--- config.mk ---
export PLATFORM = asap7
export DESIGN_NAME = wall_datapath_flat
export DESIGN_NICKNAME = d
export VERILOG_FILES = /design/src/rtl/wall_datapath_if.sv /design/src/rtl/wall_datapath.sv /design/src/flat_wrapper.sv
export SDC_FILE = /design/constraint.sdc
export NUM_CORES = 1
export LEC_CHECK = 0
export ABC_AREA = 1
export BUFFER_PORTS_ARGS = -buffer_cell BUFx4_ASAP7_75t_R
export CAP_MARGIN = 20
export CORE_UTILIZATION = 45
export CORNER = TC
export CTS_CLUSTER_DIAMETER = 10
export DETAILED_ROUTE_END_ITERATION = 10
export GPL_TIMING_DRIVEN = 0
export PLACE_DENSITY = 0.72
export SYNTH_ARGS = -nofsm -noshare
export SYNTH_HDL_FRONTEND = slang
export SYNTH_SLANG_ARGS = --single-unit
--- constraint.sdc ---
# times in ps, capacitances in fF
create_clock -name clk -period 240 [get_ports clk]
set_input_delay 48 -clock clk [delete_from_list [all_inputs] [get_ports clk]]
set_output_delay 48 -clock clk [all_outputs]
set_load 1 [all_outputs]
--- src/rtl/wall_datapath_if.sv ---
// wall_datapath_if: controller strobes into the wall datapath and registered pixel bus out to the VGA adapter
interface wall_datapath_if;
   logic       ld_x;
   logic       ld_y;
   logic       ld_alu_out;
   logic       alu_select;
   logic       alu_op;
   logic       writeEn;
   logic       is_color;
   logic [7:0] x_out;
   logic [6:0] y_out;
   logic [2:0] colour_out;
   logic       plot;
   logic       frame_wrap;
   modport master (
      output ld_x, ld_y, ld_alu_out, alu_select, alu_op, writeEn, is_color,
      input  x_out, y_out, colour_out, plot, frame_wrap
   );
   modport slave (
      input  ld_x, ld_y, ld_alu_out, alu_select, alu_op, writeEn, is_color,
      output x_out, y_out, colour_out, plot, frame_wrap
   );
endinterface

--- src/rtl/wall_datapath.sv ---
// wall_datapath: wall column/row address registers, row-step ALU and one registered pixel per cycle
module wall_datapath #(
   parameter logic [7:0] X_BASE      = 8'd0,
   parameter int         NUM_COLS    = 5,
   parameter logic [6:0] Y_MAX       = 7'd119,
   parameter logic [2:0] WALL_COLOUR = 3'b111,
   parameter logic [2:0] BG_COLOUR   = 3'b000
) (
   input logic           clk,
   input logic           resetn,
   wall_datapath_if.slave bus
);
   localparam logic [2:0] LAST_COL = 3'(NUM_COLS - 1);
   logic [7:0] x_reg;
   logic [6:0] y_reg;
   logic [6:0] alu_out;
   logic [6:0] alu_res;
   logic [6:0] alu_nxt;
   logic [2:0] col;
   logic       step;
   logic       advance;
   logic       wrap;
   assign step    = bus.alu_select & bus.ld_alu_out;
   assign advance = bus.ld_x & bus.alu_select & ~bus.ld_alu_out;
   assign wrap    = advance & (col >= LAST_COL);
   // row-step ALU wrapping within 0..Y_MAX; alu_nxt is the value the result register holds after this edge
   always_comb begin
      alu_res = bus.alu_op ? ((y_reg == 7'd0) ? Y_MAX : y_reg - 7'd1)
                           : ((y_reg == Y_MAX) ? 7'd0 : y_reg + 7'd1);
      alu_nxt = bus.ld_alu_out ? alu_res : alu_out;
   end
   // column, row and ALU result registers
   always_ff @(posedge clk or negedge resetn) begin
      if (!resetn) begin
         x_reg   <= X_BASE;
         y_reg   <= 7'd0;
         alu_out <= 7'd0;
         col     <= 3'd0;
      end else begin
         alu_out <= alu_nxt;
         if (bus.ld_y) y_reg <= step ? alu_nxt : 7'd0;
         if (bus.ld_x) begin
            x_reg <= (!bus.alu_select || wrap) ? X_BASE : bus.ld_alu_out ? x_reg : x_reg + 8'd1;
            col   <= (!bus.alu_select || wrap) ? 3'd0 : bus.ld_alu_out ? col : col + 3'd1;
         end
      end
   end
   // pixel output stage captures the pre-update address every edge; plot alone qualifies it
   always_ff @(posedge clk or negedge resetn) begin
      if (!resetn) begin
         bus.x_out      <= 8'd0;
         bus.y_out      <= 7'd0;
         bus.colour_out <= 3'd0;
         bus.plot       <= 1'b0;
         bus.frame_wrap <= 1'b0;
      end else begin
         bus.x_out      <= x_reg;
         bus.y_out      <= y_reg;
         bus.colour_out <= bus.is_color ? WALL_COLOUR : BG_COLOUR;
         bus.plot       <= bus.writeEn;
         bus.frame_wrap <= wrap;
      end
   end
endmodule

--- src/flat_wrapper.sv ---
// flat-port wrapper written by rule: the top's interface ports become plain ports
module wall_datapath_flat 
#(
   parameter logic [7:0] X_BASE      = 8'd0,
   parameter int         NUM_COLS    = 5,
   parameter logic [6:0] Y_MAX       = 7'd119,
   parameter logic [2:0] WALL_COLOUR = 3'b111,
   parameter logic [2:0] BG_COLOUR   = 3'b000
)
  (clk, resetn, bus_ld_x, bus_ld_y, bus_ld_alu_out, bus_alu_select, bus_alu_op, bus_writeEn, bus_is_color, bus_x_out, bus_y_out, bus_colour_out, bus_plot, bus_frame_wrap);
  wall_datapath_if bus_i ();
  input logic clk;
  input logic resetn;
  input wire logic [$bits(bus_i.ld_x)-1:0] bus_ld_x;
  input wire logic [$bits(bus_i.ld_y)-1:0] bus_ld_y;
  input wire logic [$bits(bus_i.ld_alu_out)-1:0] bus_ld_alu_out;
  input wire logic [$bits(bus_i.alu_select)-1:0] bus_alu_select;
  input wire logic [$bits(bus_i.alu_op)-1:0] bus_alu_op;
  input wire logic [$bits(bus_i.writeEn)-1:0] bus_writeEn;
  input wire logic [$bits(bus_i.is_color)-1:0] bus_is_color;
  output wire logic [$bits(bus_i.x_out)-1:0] bus_x_out;
  output wire logic [$bits(bus_i.y_out)-1:0] bus_y_out;
  output wire logic [$bits(bus_i.colour_out)-1:0] bus_colour_out;
  output wire logic [$bits(bus_i.plot)-1:0] bus_plot;
  output wire logic [$bits(bus_i.frame_wrap)-1:0] bus_frame_wrap;
  assign bus_i.ld_x = bus_ld_x;
  assign bus_i.ld_y = bus_ld_y;
  assign bus_i.ld_alu_out = bus_ld_alu_out;
  assign bus_i.alu_select = bus_alu_select;
  assign bus_i.alu_op = bus_alu_op;
  assign bus_i.writeEn = bus_writeEn;
  assign bus_i.is_color = bus_is_color;
  assign bus_x_out = bus_i.x_out;
  assign bus_y_out = bus_i.y_out;
  assign bus_colour_out = bus_i.colour_out;
  assign bus_plot = bus_i.plot;
  assign bus_frame_wrap = bus_i.frame_wrap;
  wall_datapath #(.X_BASE(X_BASE), .NUM_COLS(NUM_COLS), .Y_MAX(Y_MAX), .WALL_COLOUR(WALL_COLOUR), .BG_COLOUR(BG_COLOUR)) u_core (.clk(clk), .resetn(resetn), .bus(bus_i));
endmodule
After elaboration in Yosys (flattened, before gate mapping)
Cells that the tools add are included.
{"block": "totals", "regBits": 45, "in_bits": 9, "out_inout_bits": 20, "elab_cells": 35}
{"block": "classes", "addsub": 4, "n_lt_le_gt_ge": 1, "eq_ne": 2, "muxes": 10, "bitwise": 5, "n_reduce_logical": 4}
{"op": "$mux W7", "count": 5}
{"op": "$mux W8", "count": 2}
{"op": "$mux W3", "count": 3}
{"op": "$add A8 B1 Y8 const B", "count": 1}
{"op": "$add A7 B1 Y7 const B", "count": 1}
{"op": "$eq A7 B7 Y1 const B", "count": 1}
{"op": "$logic_not A7 Y1", "count": 1}
{"op": "$sub A7 B1 Y7 const B", "count": 1}
{"op": "$and A1 B1 Y1", "count": 4}
{"op": "$add A3 B1 Y3 const B", "count": 1}
{"op": "$ge A3 B3 Y1 const B", "count": 1}
{"op": "$ne A2 B1 Y1 const B", "count": 1}
{"op": "$reduce_and A2 Y1", "count": 1}
{"op": "$logic_not A1 Y1", "count": 1}
{"op": "$logic_or A1 B1 Y1", "count": 1}
{"op": "$not A1 Y1", "count": 1}

Logic depth before layout (Yosys ltp)
Gate-level depths: netlist of the first run.
{"block": "logic_depth", "ltp_word": 6, "depth_mapped": 9, "depth_no_buf": 8}

Least setup slack after synthesis of the first run
No wires, ideal clock.
{"block": "synth_timing", "path_kind": "reg-to-reg", "start": "register u_core.y_reg[0]", "end": "register u_core.y_reg[5]", "setup_ps": 27.5, "arrival_ps": 214.3, "path_slack_ps": -1.9, "stages_incl_launch_ff": 8, "synth_period_minus_slack_ps": 241.9, "path_cell_list": "DFFASRHQNx1 -> NAND2x1 -> NOR2x2 -> NAND2x2 -> OAI21x1 -> AOI21x1 -> OAI21x1 -> OAI21x1"}
{"block": "synth_via", "elab_chain_cells": 5, "elab_cells_between_ends": 9}
{"element": "start, declared", "line": "wall_datapath.sv:15", "text": "logic [6:0] y_reg;"}
{"element": "start signal, assigned", "line": "wall_datapath.sv:41", "text": "if (bus.ld_y) y_reg <= step ? alu_nxt : 7'd0;"}
{"element": "$add A7 B1 Y7, or another cell as far along", "line": "wall_datapath.sv:29", "text": ": ((y_reg == Y_MAX) ? 7'd0 : y_reg + 7'd1);"}
{"element": "$mux W7 (on tied branches)", "line": "wall_datapath.sv:29, wall_datapath.sv:28"}
{"element": "$mux W7 *", "line": "wall_datapath.sv:28", "text": "alu_res = bus.alu_op ? ((y_reg == 7'd0) ? Y_MAX : y_reg - 7'd1)"}
{"element": "$mux W7 *", "line": "wall_datapath.sv:30", "text": "alu_nxt = bus.ld_alu_out ? alu_res : alu_out;"}
{"element": "$mux W7 *", "line": "wall_datapath.sv:41"}
Every way passes the cells marked *; elsewhere a longest branch is shown, timed or not.
A chain may end at the register's enable or synchronous reset.

Worst setup path after layout of the first run
{"block": "layout_timing", "start": "register u_core.y_reg[1]", "end": "register u_core.y_reg[4]"}
Same word-level chain as after synthesis.

==> impl_results.md, run 1 <==
* Status: completed
* Die footprint at 99.82 um2
* Antenna Nets Post-Route at 0
* Pin count of the biggest net entering global routing at 40
* Flops & latches, synth at 39
* Rel. slew slack at 0.6944
* Fmax at 4.187 GHz
* RSZ-0062 raised after global routing: true
* Core area at a little over 60 um2
* Peak VDD IR at 2414 uV
* Drt pass-1 iters at 2
* Die H at 9.991 um
* Overall routing resource usage at 0.05642
* DRC viols at 0
* Worst path slowest cell: DFFASRHQNx1
* Syn Std Cell Area at ~29 um2
* Multi-input gate area at 11.20 um2
* Reg area at 14.78 um2
* Area contributors post-synth: DFFASRHQNx1, OAI21x1, INVx1
* CP bufs+invs at 0
* Fin area at 36.30 um2
* Mean Syn Cell Area at 0.1481 um2
* Critical path's top delay family: flip-flops
* Worst-margin pin slew at 97.79 ps
* Hold slack at 1.155 ps
* Fin nets at 283
* Bufs on Longest Clock Path at 2
* Clk sinks at 39
* DR WL/cell at around 1.3 um
* GPL Wtd Cong at between 0.5 and 0.6
* Port-buffer cells at 27
* Sequential-to-total area share from yosys stat at 0.5145
* Gate Count Post-Synth at 194
* Io pins at 29
* Reg2reg start: u_core.y_reg[1]
* CTS tree: done
* Clock Latency Late Sink at 55 ps
* Grt total ovfl at 0
* Row cnt at 29
* Path depth of the worst reg2reg path at 7
* Most frequent cells in the layout: INVx1, DFFASRHQNx1, TIEHIx1
* First-pass GRT wire length at approximately 710 um
* Commonest non-fill, non-tap cell in the layout: INVx1
* Layout cell share with drive strength beyond 1 at 0.3127
* Vias per cell at 5.312
* Setup_tns at 0 ps
* R2r setup slk at 1 ps
* Starting density of the core at 0.4623
* Yosys top cell by area: DFFASRHQNx1
* Detailed placement HPWL at ~320 um
* Period utilization at 0.9952
* Element type at the critical path end: flop
* Synth top area share at 0.5145
* Fin crit period at 238.9 ps
* CTS root buf: BUFx2
* Iter 0 DRT Violations at 15
* Post-Route WL at 428 um
* Yosys cell types at 29
* Vias in the first global route at 1603
* Final setup violation count at 0
* CP required at 277 ps
* CP Cell Sequence: NOR2x2 -> NAND2x2 -> XOR2x2 -> OAI21x1 -> NOR2x1 -> OAI21x1 -> NAND2x2
* Worst EP arrival at 276 ps
* Setup CP Type: reg2reg
* Worst Hold Class: in2async
* Final hold vios at 0
* P&R area growth vs syn at 26.33%
* Crit path depth at 7
* Via count at 1769
* LEAKAGE at 25.44 nW
* N_diodes at 0
* Num CTS Buffers at 5
* Synth Warn # at 1
* Layout Skew at 6.960 ps
* Critical Path Start Type: flop
* Max-Cap Viols at 0
* Max FO, Critical Path at 4
* Die X at 9.991 um
* Placed Area at ~35 um2
* Fin. max-slew vios at 0
* Worst-path clk slew at about 38 ps
* Worst reg2reg endpoint: u_core.y_reg[4]
* CP peak stage delay at 88 ps
* PwrDens at 10080 nW/um2
* Fillers at between 300 and 400
* H-tree levels at 2
-- timing repair --
| action | CTS | global route |
|---|---|---|
| endpoints found under the setup margin | 8 | 7 |
| endpoints found under the hold margin | 2 | 0 |
| hold buffers | 2 | 0 |
| pin swaps | 2 | 3 |
| gates resized for setup | 2 | 0 |
| setup buffers | 3 | 3 |
-- layer usage --
metal	vias up	track usage	routed length, um
M6	0	0	0
M3	62	0.1100	206
M5	0	0.02314	14
M1	703	-	-
M2	989	0.1235	172
M4	15	0.01931	34
M7	-	0	0
-- worst reg2reg max path, stage delays in order, from the launching register on --
cell	delay (ps)
DFFASRHQNx1	88
NOR2x2	29
NAND2x2	17
XOR2x2	37
OAI21x1	12
NOR2x1	12
OAI21x1	14
NAND2x2	13
-- area by class of cell --
type | instances | share of cell area
plain buffers | 5 | 0.01526
clock buffers | 5 | 0.01004
clock inverters | 3 | 0.006426
inverters | 49 | 0.06305
multi-input cells | 100 | 0.3084
flip-flops and latches | 39 | 0.4072
well taps | 58 | 0.04659
tie cells | 39 | 0.04699
repair buffers | 35 | 0.09598
-- report_power, final --
group	total (mW)	leakage [nW]	internal, mW	switching, mW
Clock	0.0940	0.597	0.0268	0.0672
Combinational	0.108	19.0	0.0522	0.0562
Sequential	0.163	5.89	0.151	0.0120
-- cell usage after synthesis --
master        n
AOI21x1       5
NOR2x2        3
NAND2x1      19
OR2x2         1
BUFx2         2
AO22x1        4
AO32x1        1
INVx3         1
NOR2x1       12
AND3x2        1
OR3x1         1
INVx1        40
TIEHIx1       1
NAND2x2       3
INVx2         8
NOR3x1        1
OA21x2        2
AO21x2        1
AND4x1        1
AND2x2        5
OA22x2        1
XOR2x2        9
AO21x1        7
DFFASRHQNx1  39
BUFx6f        2
OAI21x1      16
NAND3x1       4
AND3x1        3
BUFx4f        1
-- logic make-up (layout without fill, tap and decap cells) --
| group | after synthesis | after routing | share of synthesized area |
|---|---|---|---|
| compound gates | 37 | 37 | 0.1446 |
| xor+xnor | 9 | 9 | 0.05023 |
| buf+inv | 54 | 97 | 0.09893 |
| flops | 39 | 39 | 0.5145 |
| other cells | 1 | 39 | 0.001522 |
| simple gates | 54 | 54 | 0.1903 |
-- how the worst max path moves through the flow --
stage,startpoint,endpoint
final,u_core.y_reg[1],u_core.y_reg[4]
after detailed placement,u_core.y_reg[0],u_core.y_reg[5]
after global placement,u_core.y_reg[0],u_core.y_reg[5]
after global routing,u_core.y_reg[1],u_core.y_reg[5]
after CTS,u_core.y_reg[1],u_core.y_reg[4]
after floorplan,u_core.y_reg[0],u_core.y_reg[5]
-- metrics by stage --
stage,worst slack (ps),power [mW],instances,utilization
2_1_floorplan,1.014,0.2464,232,-
3_3_place_gp,-10.72,0.2696,317,0.5616
3_5_place_dp,-12.34,0.2713,317,0.5616
4_1_cts,0.7584,0.3648,330,0.5799
5_1_grt,-7.350,0.3798,333,0.5841
6_report,1.148,0.3658,333,0.5841
(Power assumes the default switching activity.)
==> inputs of run 2 (changes only) <==
- CORE_UTILIZATION: 45 -> 35
- PLACE_DENSITY: 0.72 -> 0.6
==> run 2 against run 1 <==
Net effect:
- worst hold slack better by 0.098 ps
- fmax up 3.1%
- non-clock buffer count up 2
- final cell count up 3.0%
- power up 4.9%
- worst setup slack better by 7.1 ps
- clock power up 19%
- routed wire length up 1.2%
- clock skew down 1.7 ps
- global-route usage down 1.0 points
- sequential cell count unchanged
- largest power group unchanged
==> impl_results.md, run 2 (synthesis results as in run 1) <==
* Status: completed
* Period utilization at 0.9657 (-0.02956)
* Num CTS Buffers at 5 (unchanged)
* R2r setup slk at 8 ps (+7 ps)
* Bufs on Longest Clock Path at 2 (unchanged)
* Sw Share at 0.3567 (-0.01364)
* Crit path from: u_core.y_reg[2]
* Io pins at 29 (unchanged)
* Starting density of the core at 0.3576 (-0.1047)
* Overall routing resource usage at 0.04595 (-0.01048)
* Total net switching power at 136.9 uW (+1.1%)
* Fin nets at 285 (+0.71%)
* Fin. max-slew vios at 0 (unchanged)
* CTS root buf: BUFx2
* Vias in the first global route at 1594 (-0.56%)
* Clk sinks at 39 (unchanged)
* Commonest non-fill, non-tap cell in the layout: INVx1
* Core area at 80.35 um2 (+29%)
* Layout cell share with drive strength beyond 1 at 0.3141 (+0.001352)
* Most frequent cells in the layout: INVx1, DFFASRHQNx1, TIEHIx1
* Rel. slew slack at 0.6970 (+0.002539)
* Clock Latency Late Sink at 55 ps (about the same)
* Die footprint at 122.3 um2 (+23%)
* CP Cell Sequence: INVx3 -> NAND2x1 -> OAI21x1 -> OAI21x1 -> OAI21x1 -> OAI21x1
* Vias per cell at 5.178 (-2.5%)
* RSZ-0062 raised after global routing: true
* Max FO, Critical Path at 5 (+1)
* Sequential power share at 0.425 (-0.021)
* Reg2reg start: u_core.y_reg[2]
* N_diodes at 0 (unchanged)
* First-pass GRT wire length at 719 um (+1.3%)
* Setup CP Type: reg2reg
* Worst-path clk slew at 39 ps (about the same)
* Final setup violation count at 0 (unchanged)
* LEAKAGE at 26.06 nW (+2.5%)
* Detailed placement HPWL at 321.8 um (-0.83%)
* Fin crit period at 231.8 ps (-7.094 ps)
* Peak VDD IR at 2447 uV (+1.3%)
* Grt total ovfl at 0 (unchanged)
* H-tree levels at 2 (unchanged)
* Critical path's top delay family: flip-flops
* Row cnt at 33 (+14%)
* Post-Route WL at 433 um (+1.2%)
* Most numerous cell on the critical path: OAI21x1
* Die X at 11.06 um (+11%)
* PwrDens at 10420 nW/um2 (+3.4%)
* Antenna Nets Post-Route at 0 (unchanged)
* Final hold vios at 0 (unchanged)
* Element type at the critical path end: flop
* Iter 0 DRT Violations at 18 (+3)
* Critical Path Start Type: flop
* P&R area growth vs syn at 28.21%
* Via count at 1776 (+0.40%)
* Setup_tns at 0 ps (unchanged)
* P_int at 246.9 uW (+7.2%)
* Clock power share at 0.291 (+0.034)
* Max-Cap Viols at 0 (unchanged)
* CTS tree: done
* Worst EP arrival at 271 ps (-5 ps)
* CP peak stage delay at 87 ps (about the same)
* Total power draw at 383.9 uW (+4.9%)
* Worst Hold Class: in2async
* Port-buffer cells at 27 (unchanged)
* Worst path slowest cell: DFFASRHQNx1
* Layout Skew at 5.288 ps (-1.672 ps)
* Worst reg2reg endpoint: u_core.y_reg[5]
* Fmax at 4.315 GHz (+3.1%)
* DR WL/cell at 1.262 um (-1.8%)
* Pin count of the biggest net entering global routing at 40 (unchanged)
* Fillers at 406 (+22%)
* CP bufs+invs at 1 (+1)
* CP required at 280 ps (+3 ps)
* Worst-margin pin slew at 96.98 ps (-0.8125 ps)
* GPL Wtd Cong at 0.4860 (-5.8%)
* Die H at 11.06 um (+11%)
* Path depth of the worst reg2reg path at 6 (-1)
* Drt pass-1 iters at 2 (unchanged)
* DRC viols at 0 (unchanged)
* Comb power frac at 0.284 (-0.013)
[run 2: cell types whose count changed in the layout (fill, tap and decap cells not counted), sizes merged]
cell  delta
INV      -1
BUF      +3
[run 2: worst max-delay path by stage]
stage	end	cells after the start
2_1_floorplan	u_core.y_reg[5]	8
3_3_place_gp	u_core.y_reg[5]	8
3_5_place_dp	u_core.y_reg[5]	8
4_1_cts	u_core.x_reg[6]	5
5_1_grt	u_core.y_reg[6]	9
6_report	u_core.y_reg[5]	6
[run 2: power by group through the flow]
stage	logic [mW]	clock network, mW	registers (mW)
5_1_grt	0.115	0.119	0.164
3_5_place_dp	0.101	0	0.170
4_1_cts	0.106	0.114	0.164
3_3_place_gp	0.100	0	0.170
6_report	0.109	0.112	0.163
2_1_floorplan	0.0773	0	0.169
[run 2: area by class of cell]
class / instances / area (um2) / share of cell area
sequential: 39 / 14.78 / 0.4013
multi-input combinational: 100 / 11.18 / 0.3035
timing repair buffer: 37 / 3.660 / 0.09933
inverter: 49 / 2.289 / 0.06213
tap: 66 / 1.925 / 0.05224
tie: 39 / 1.706 / 0.04630
clock buffer: 6 / 0.5686 / 0.01543
buffer: 5 / 0.5540 / 0.01504
clock inverter: 2 / 0.1750 / 0.004749
[run 2: worst reg2reg max path, stage delays in order (launching register included)]
cell and delay (ps):
DFFASRHQNx1 87, INVx3 24, NAND2x1 30, OAI21x1 25, OAI21x1 22, OAI21x1 15, OAI21x1 14
[run 2: through the flow]
step	std cells	util	worst slack, ps	hold WS, ps	cell area [um2]
6_report	343	0.4585	8.242	1.253	36.84
5_1_grt	343	0.4585	-0.7984	0.5080	36.84
4_1_cts	338	0.4524	0.9103	2.717	36.35
3_5_place_dp	325	0.4373	-12.79	54.86	35.14
3_3_place_gp	325	0.4373	-11.36	54.42	35.14
2_1_floorplan	232	-	1.014	26.84	30.46
[run 2: per-layer routing]
layer | vias to the layer above | GRT usage | routed length, um
M6 | 0 | 0 | 0
M7 | - | 0 | 0
M4 | 18 | 0.01971 | 30
M2 | 987 | 0.1016 | 185
M5 | 0 | 0.01843 | 13
M3 | 64 | 0.08696 | 203
M1 | 707 | - | -
[run 2: timing repair]
action                                  4_1_cts  5_1_grt
resized for setup                             0        1
pin swaps                                     0        4
hold endpoints to repair                      2        0
gates cloned                                  0        0
hold buffers                                  2        0
setup buffers                                 3        5
endpoints found under the setup margin        8        3
==> inputs of run 3 (changes only) <==
- BUFFER_PORTS_ARGS: -buffer_cell BUFx4_ASAP7_75t_R -> -buffer_cell BUFx2_ASAP7_75t_R
==> run 3 against run 2 <==
Net effect:
- critical path depth increased by 1
- non-clock buffer count decreased by 1
- sequential cell count did not move
- clock-buffer cell count stayed put
- clock skew rose by 0.24 ps
- worst hold slack better by 2.5 ps
- clock power about the same
- sequential share of layout area rose by 1.0 points
- cell area shrank 2.5%
- power decreased by 1.7%
==> impl_results.md, run 3 (synthesis results as in run 1) <==
* Starting density of the core at 0.3576 (unchanged)
* Setup CP Type: reg2reg
* Worst EP arrival at 275 ps (+4 ps)
* Pin count of the biggest net entering global routing at 40 (unchanged)
* Antenna Nets Post-Route at 0 (unchanged)
* Sequential power share at 0.434 (+0.009)
* Max-Cap Viols at 0 (unchanged)
* Setup slack at placement at -13.49 ps (-0.7003 ps)
* Final worst setup slack at 1.598 ps (-6.644 ps)
* Fin area at 35.91 um2 (-2.5%)
* Grt total ovfl at 0 (unchanged)
* Vias in the first global route at 1637 (+2.7%)
* Placed Area at 34.35 um2 (-2.2%)
* Clock power share at 0.293 (+0.002)
* CP peak stage delay at 88 ps (about the same)
* Via count at 1713 (-3.5%)
* Vias per cell at 5.009 (-3.3%)
* Most frequent cells in the layout: INVx1, DFFASRHQNx1, TIEHIx1
* GRT M3 Usage at 0.08746 (+0.0005056)
* Setup_tns at 0 ps (unchanged)
* Final setup violation count at 0 (unchanged)
* Final hold vios at 0 (unchanged)
* Post-Route WL at 429 um (-0.92%)
* Worst-path clk slew at 40 ps (about the same)
* Row cnt at 33 (unchanged)
* Overall routing resource usage at 0.04711 (+0.001160)
* DR WL/cell at 1.254 um (-0.63%)
* Io pins at 29 (unchanged)
* First-pass GRT wire length at 743 um (+3.3%)
* Die X at 11.06 um (unchanged)
* Sw Share at 0.3604 (+0.003759)
* Clk sinks at 39 (unchanged)
* Bufs on Longest Clock Path at 2 (unchanged)
* Total net switching power at 136.0 uW (-0.64%)
* Period utilization at 0.9933 (+0.02768)
* LEAKAGE at 23.65 nW (-9.3%)
* RSZ-0062 raised after global routing: true
* Fmax at 4.195 GHz (-2.8%)
* CP bufs+invs at 0 (-1)
* Die H at 11.06 um (unchanged)
* Total power draw at 377.4 uW (-1.7%)
* GR Layer Usage M4 at 0.01741 (-0.002300)
* DRC viols at 0 (unchanged)
* Layout cell share with drive strength beyond 1 at 0.3152 (+0.001138)
* Clock Latency Late Sink at 55 ps (about the same)
* P&R area growth vs syn at 24.96%
* GPL Wtd Cong at 0.4896 (+0.74%)
* Fin. max-slew vios at 0 (unchanged)
* Die footprint at 122.3 um2 (unchanged)
* Core area at 80.35 um2 (unchanged)
* Status: completed
* Critical path's top delay family: flip-flops
* Max FO, Critical Path at 4 (-1)
* Drt pass-1 iters at 2 (unchanged)
* CP required at 277 ps (-3 ps)
* Iter 0 DRT Violations at 68 (+50)
* Element type at the critical path end: flop
* CTS tree: done
* Layout Skew at 5.532 ps (+0.2442 ps)
* Critical Path Start Type: flop
* Grt peak-use layer: M2
* Port-buffer cells at 27 (unchanged)
* Fin nets at 284 (-0.35%)
* Fin crit period at 238.4 ps (+6.644 ps)
* Worst Hold Class: in2reg
* CTS root buf: BUFx2
* Worst path slowest cell: DFFASRHQNx1
* Detailed placement HPWL at 320.3 um (-0.47%)
* Num CTS Buffers at 5 (unchanged)
* Rel. slew slack at 0.4705 (-0.2265)
* Worst-margin pin slew at 169.5 ps (+72.48 ps)
* H-tree levels at 2 (unchanged)
* M2 global-route usage at 0.1074 (+0.005779)
* P_int at 241.4 uW (-2.3%)
* PwrDens at 10510 nW/um2 (+0.88%)
* Commonest non-fill, non-tap cell in the layout: INVx1
* N_diodes at 0 (unchanged)
* Layout Utilization at 0.4469 (-0.01161)
* Comb power frac at 0.273 (-0.011)
* CP Cell Sequence: NOR2x2 -> NAND2x2 -> XOR2x2 -> OAI21x1 -> NOR2x1 -> OAI21x1 -> NAND2x2
* Fillers at 437 (+7.6%)
* Peak VDD IR at 2451 uV (+0.18%)
run 3: area by class of cell:
cell class | count | area [um2] | share of cell area
clock buffers | 6 | 0.5686 | 0.01583
flip-flops and latches | 39 | 14.78 | 0.4117
plain buffers | 5 | 0.5540 | 0.01543
well taps | 66 | 1.925 | 0.05359
multi-input cells | 100 | 11.20 | 0.3118
inverters | 49 | 2.289 | 0.06374
repair buffers | 36 | 2.712 | 0.07552
tie cells | 39 | 1.706 | 0.04750
clock inverters | 2 | 0.1750 | 0.004872
run 3: path summary, 6_finish.rpt:
| path | start | end | slack, ps | cells past startpoint |
|---|---|---|---|---|
| worst max-delay path | u_core.y_reg[1] | u_core.y_reg[4] | 2 | 7 |
| worst min-delay path | bus_is_color | u_core.bus.colour_out[1] | 4 | 2 |
| worst max register to register | u_core.y_reg[1] | u_core.y_reg[4] | 2 | 7 |
| worst min register to register | u_core.x_reg[3] | u_core.bus.x_out[3] | 49 | 1 |
| max in group asynchronous | resetn | u_core.alu_out[2] | 186 | 1 |
| min in group asynchronous | resetn | u_core.bus.x_out[2] | 18 | 1 |
run 3: timing repair:
item,4_1_cts,5_1_grt
resized for setup,2,0
hold endpoints to repair,2,1
hold buffers,2,1
endpoints found under the setup margin,8,5
pin swaps,2,1
setup buffers,4,2
run 3: power by group through the flow:
stage / Sequential, mW / Clock [mW] / Combinational (mW)
2_1_floorplan: 0.169 / 0 / 0.0773
3_3_place_gp: 0.170 / 0 / 0.0954
3_5_place_dp: 0.170 / 0 / 0.0961
4_1_cts: 0.164 / 0.113 / 0.100
5_1_grt: 0.165 / 0.119 / 0.109
6_report: 0.164 / 0.111 / 0.103
run 3: routing by layer:
| metal | up-vias | wire length [um] |
|---|---|---|
| M6 | 0 | 0 |
| M1 | 705 | - |
| M4 | 16 | 31 |
| M2 | 928 | 183 |
| M5 | 0 | 17 |
| M3 | 64 | 197 |
| M7 | - | 0 |
run 3: through the flow:
stage	std cells	hold WS, ps
3_5_place_dp	325	53.88
5_1_grt	342	0.2250
2_1_floorplan	232	26.84
4_1_cts	339	2.444
6_report	342	3.781
3_3_place_gp	325	53.50
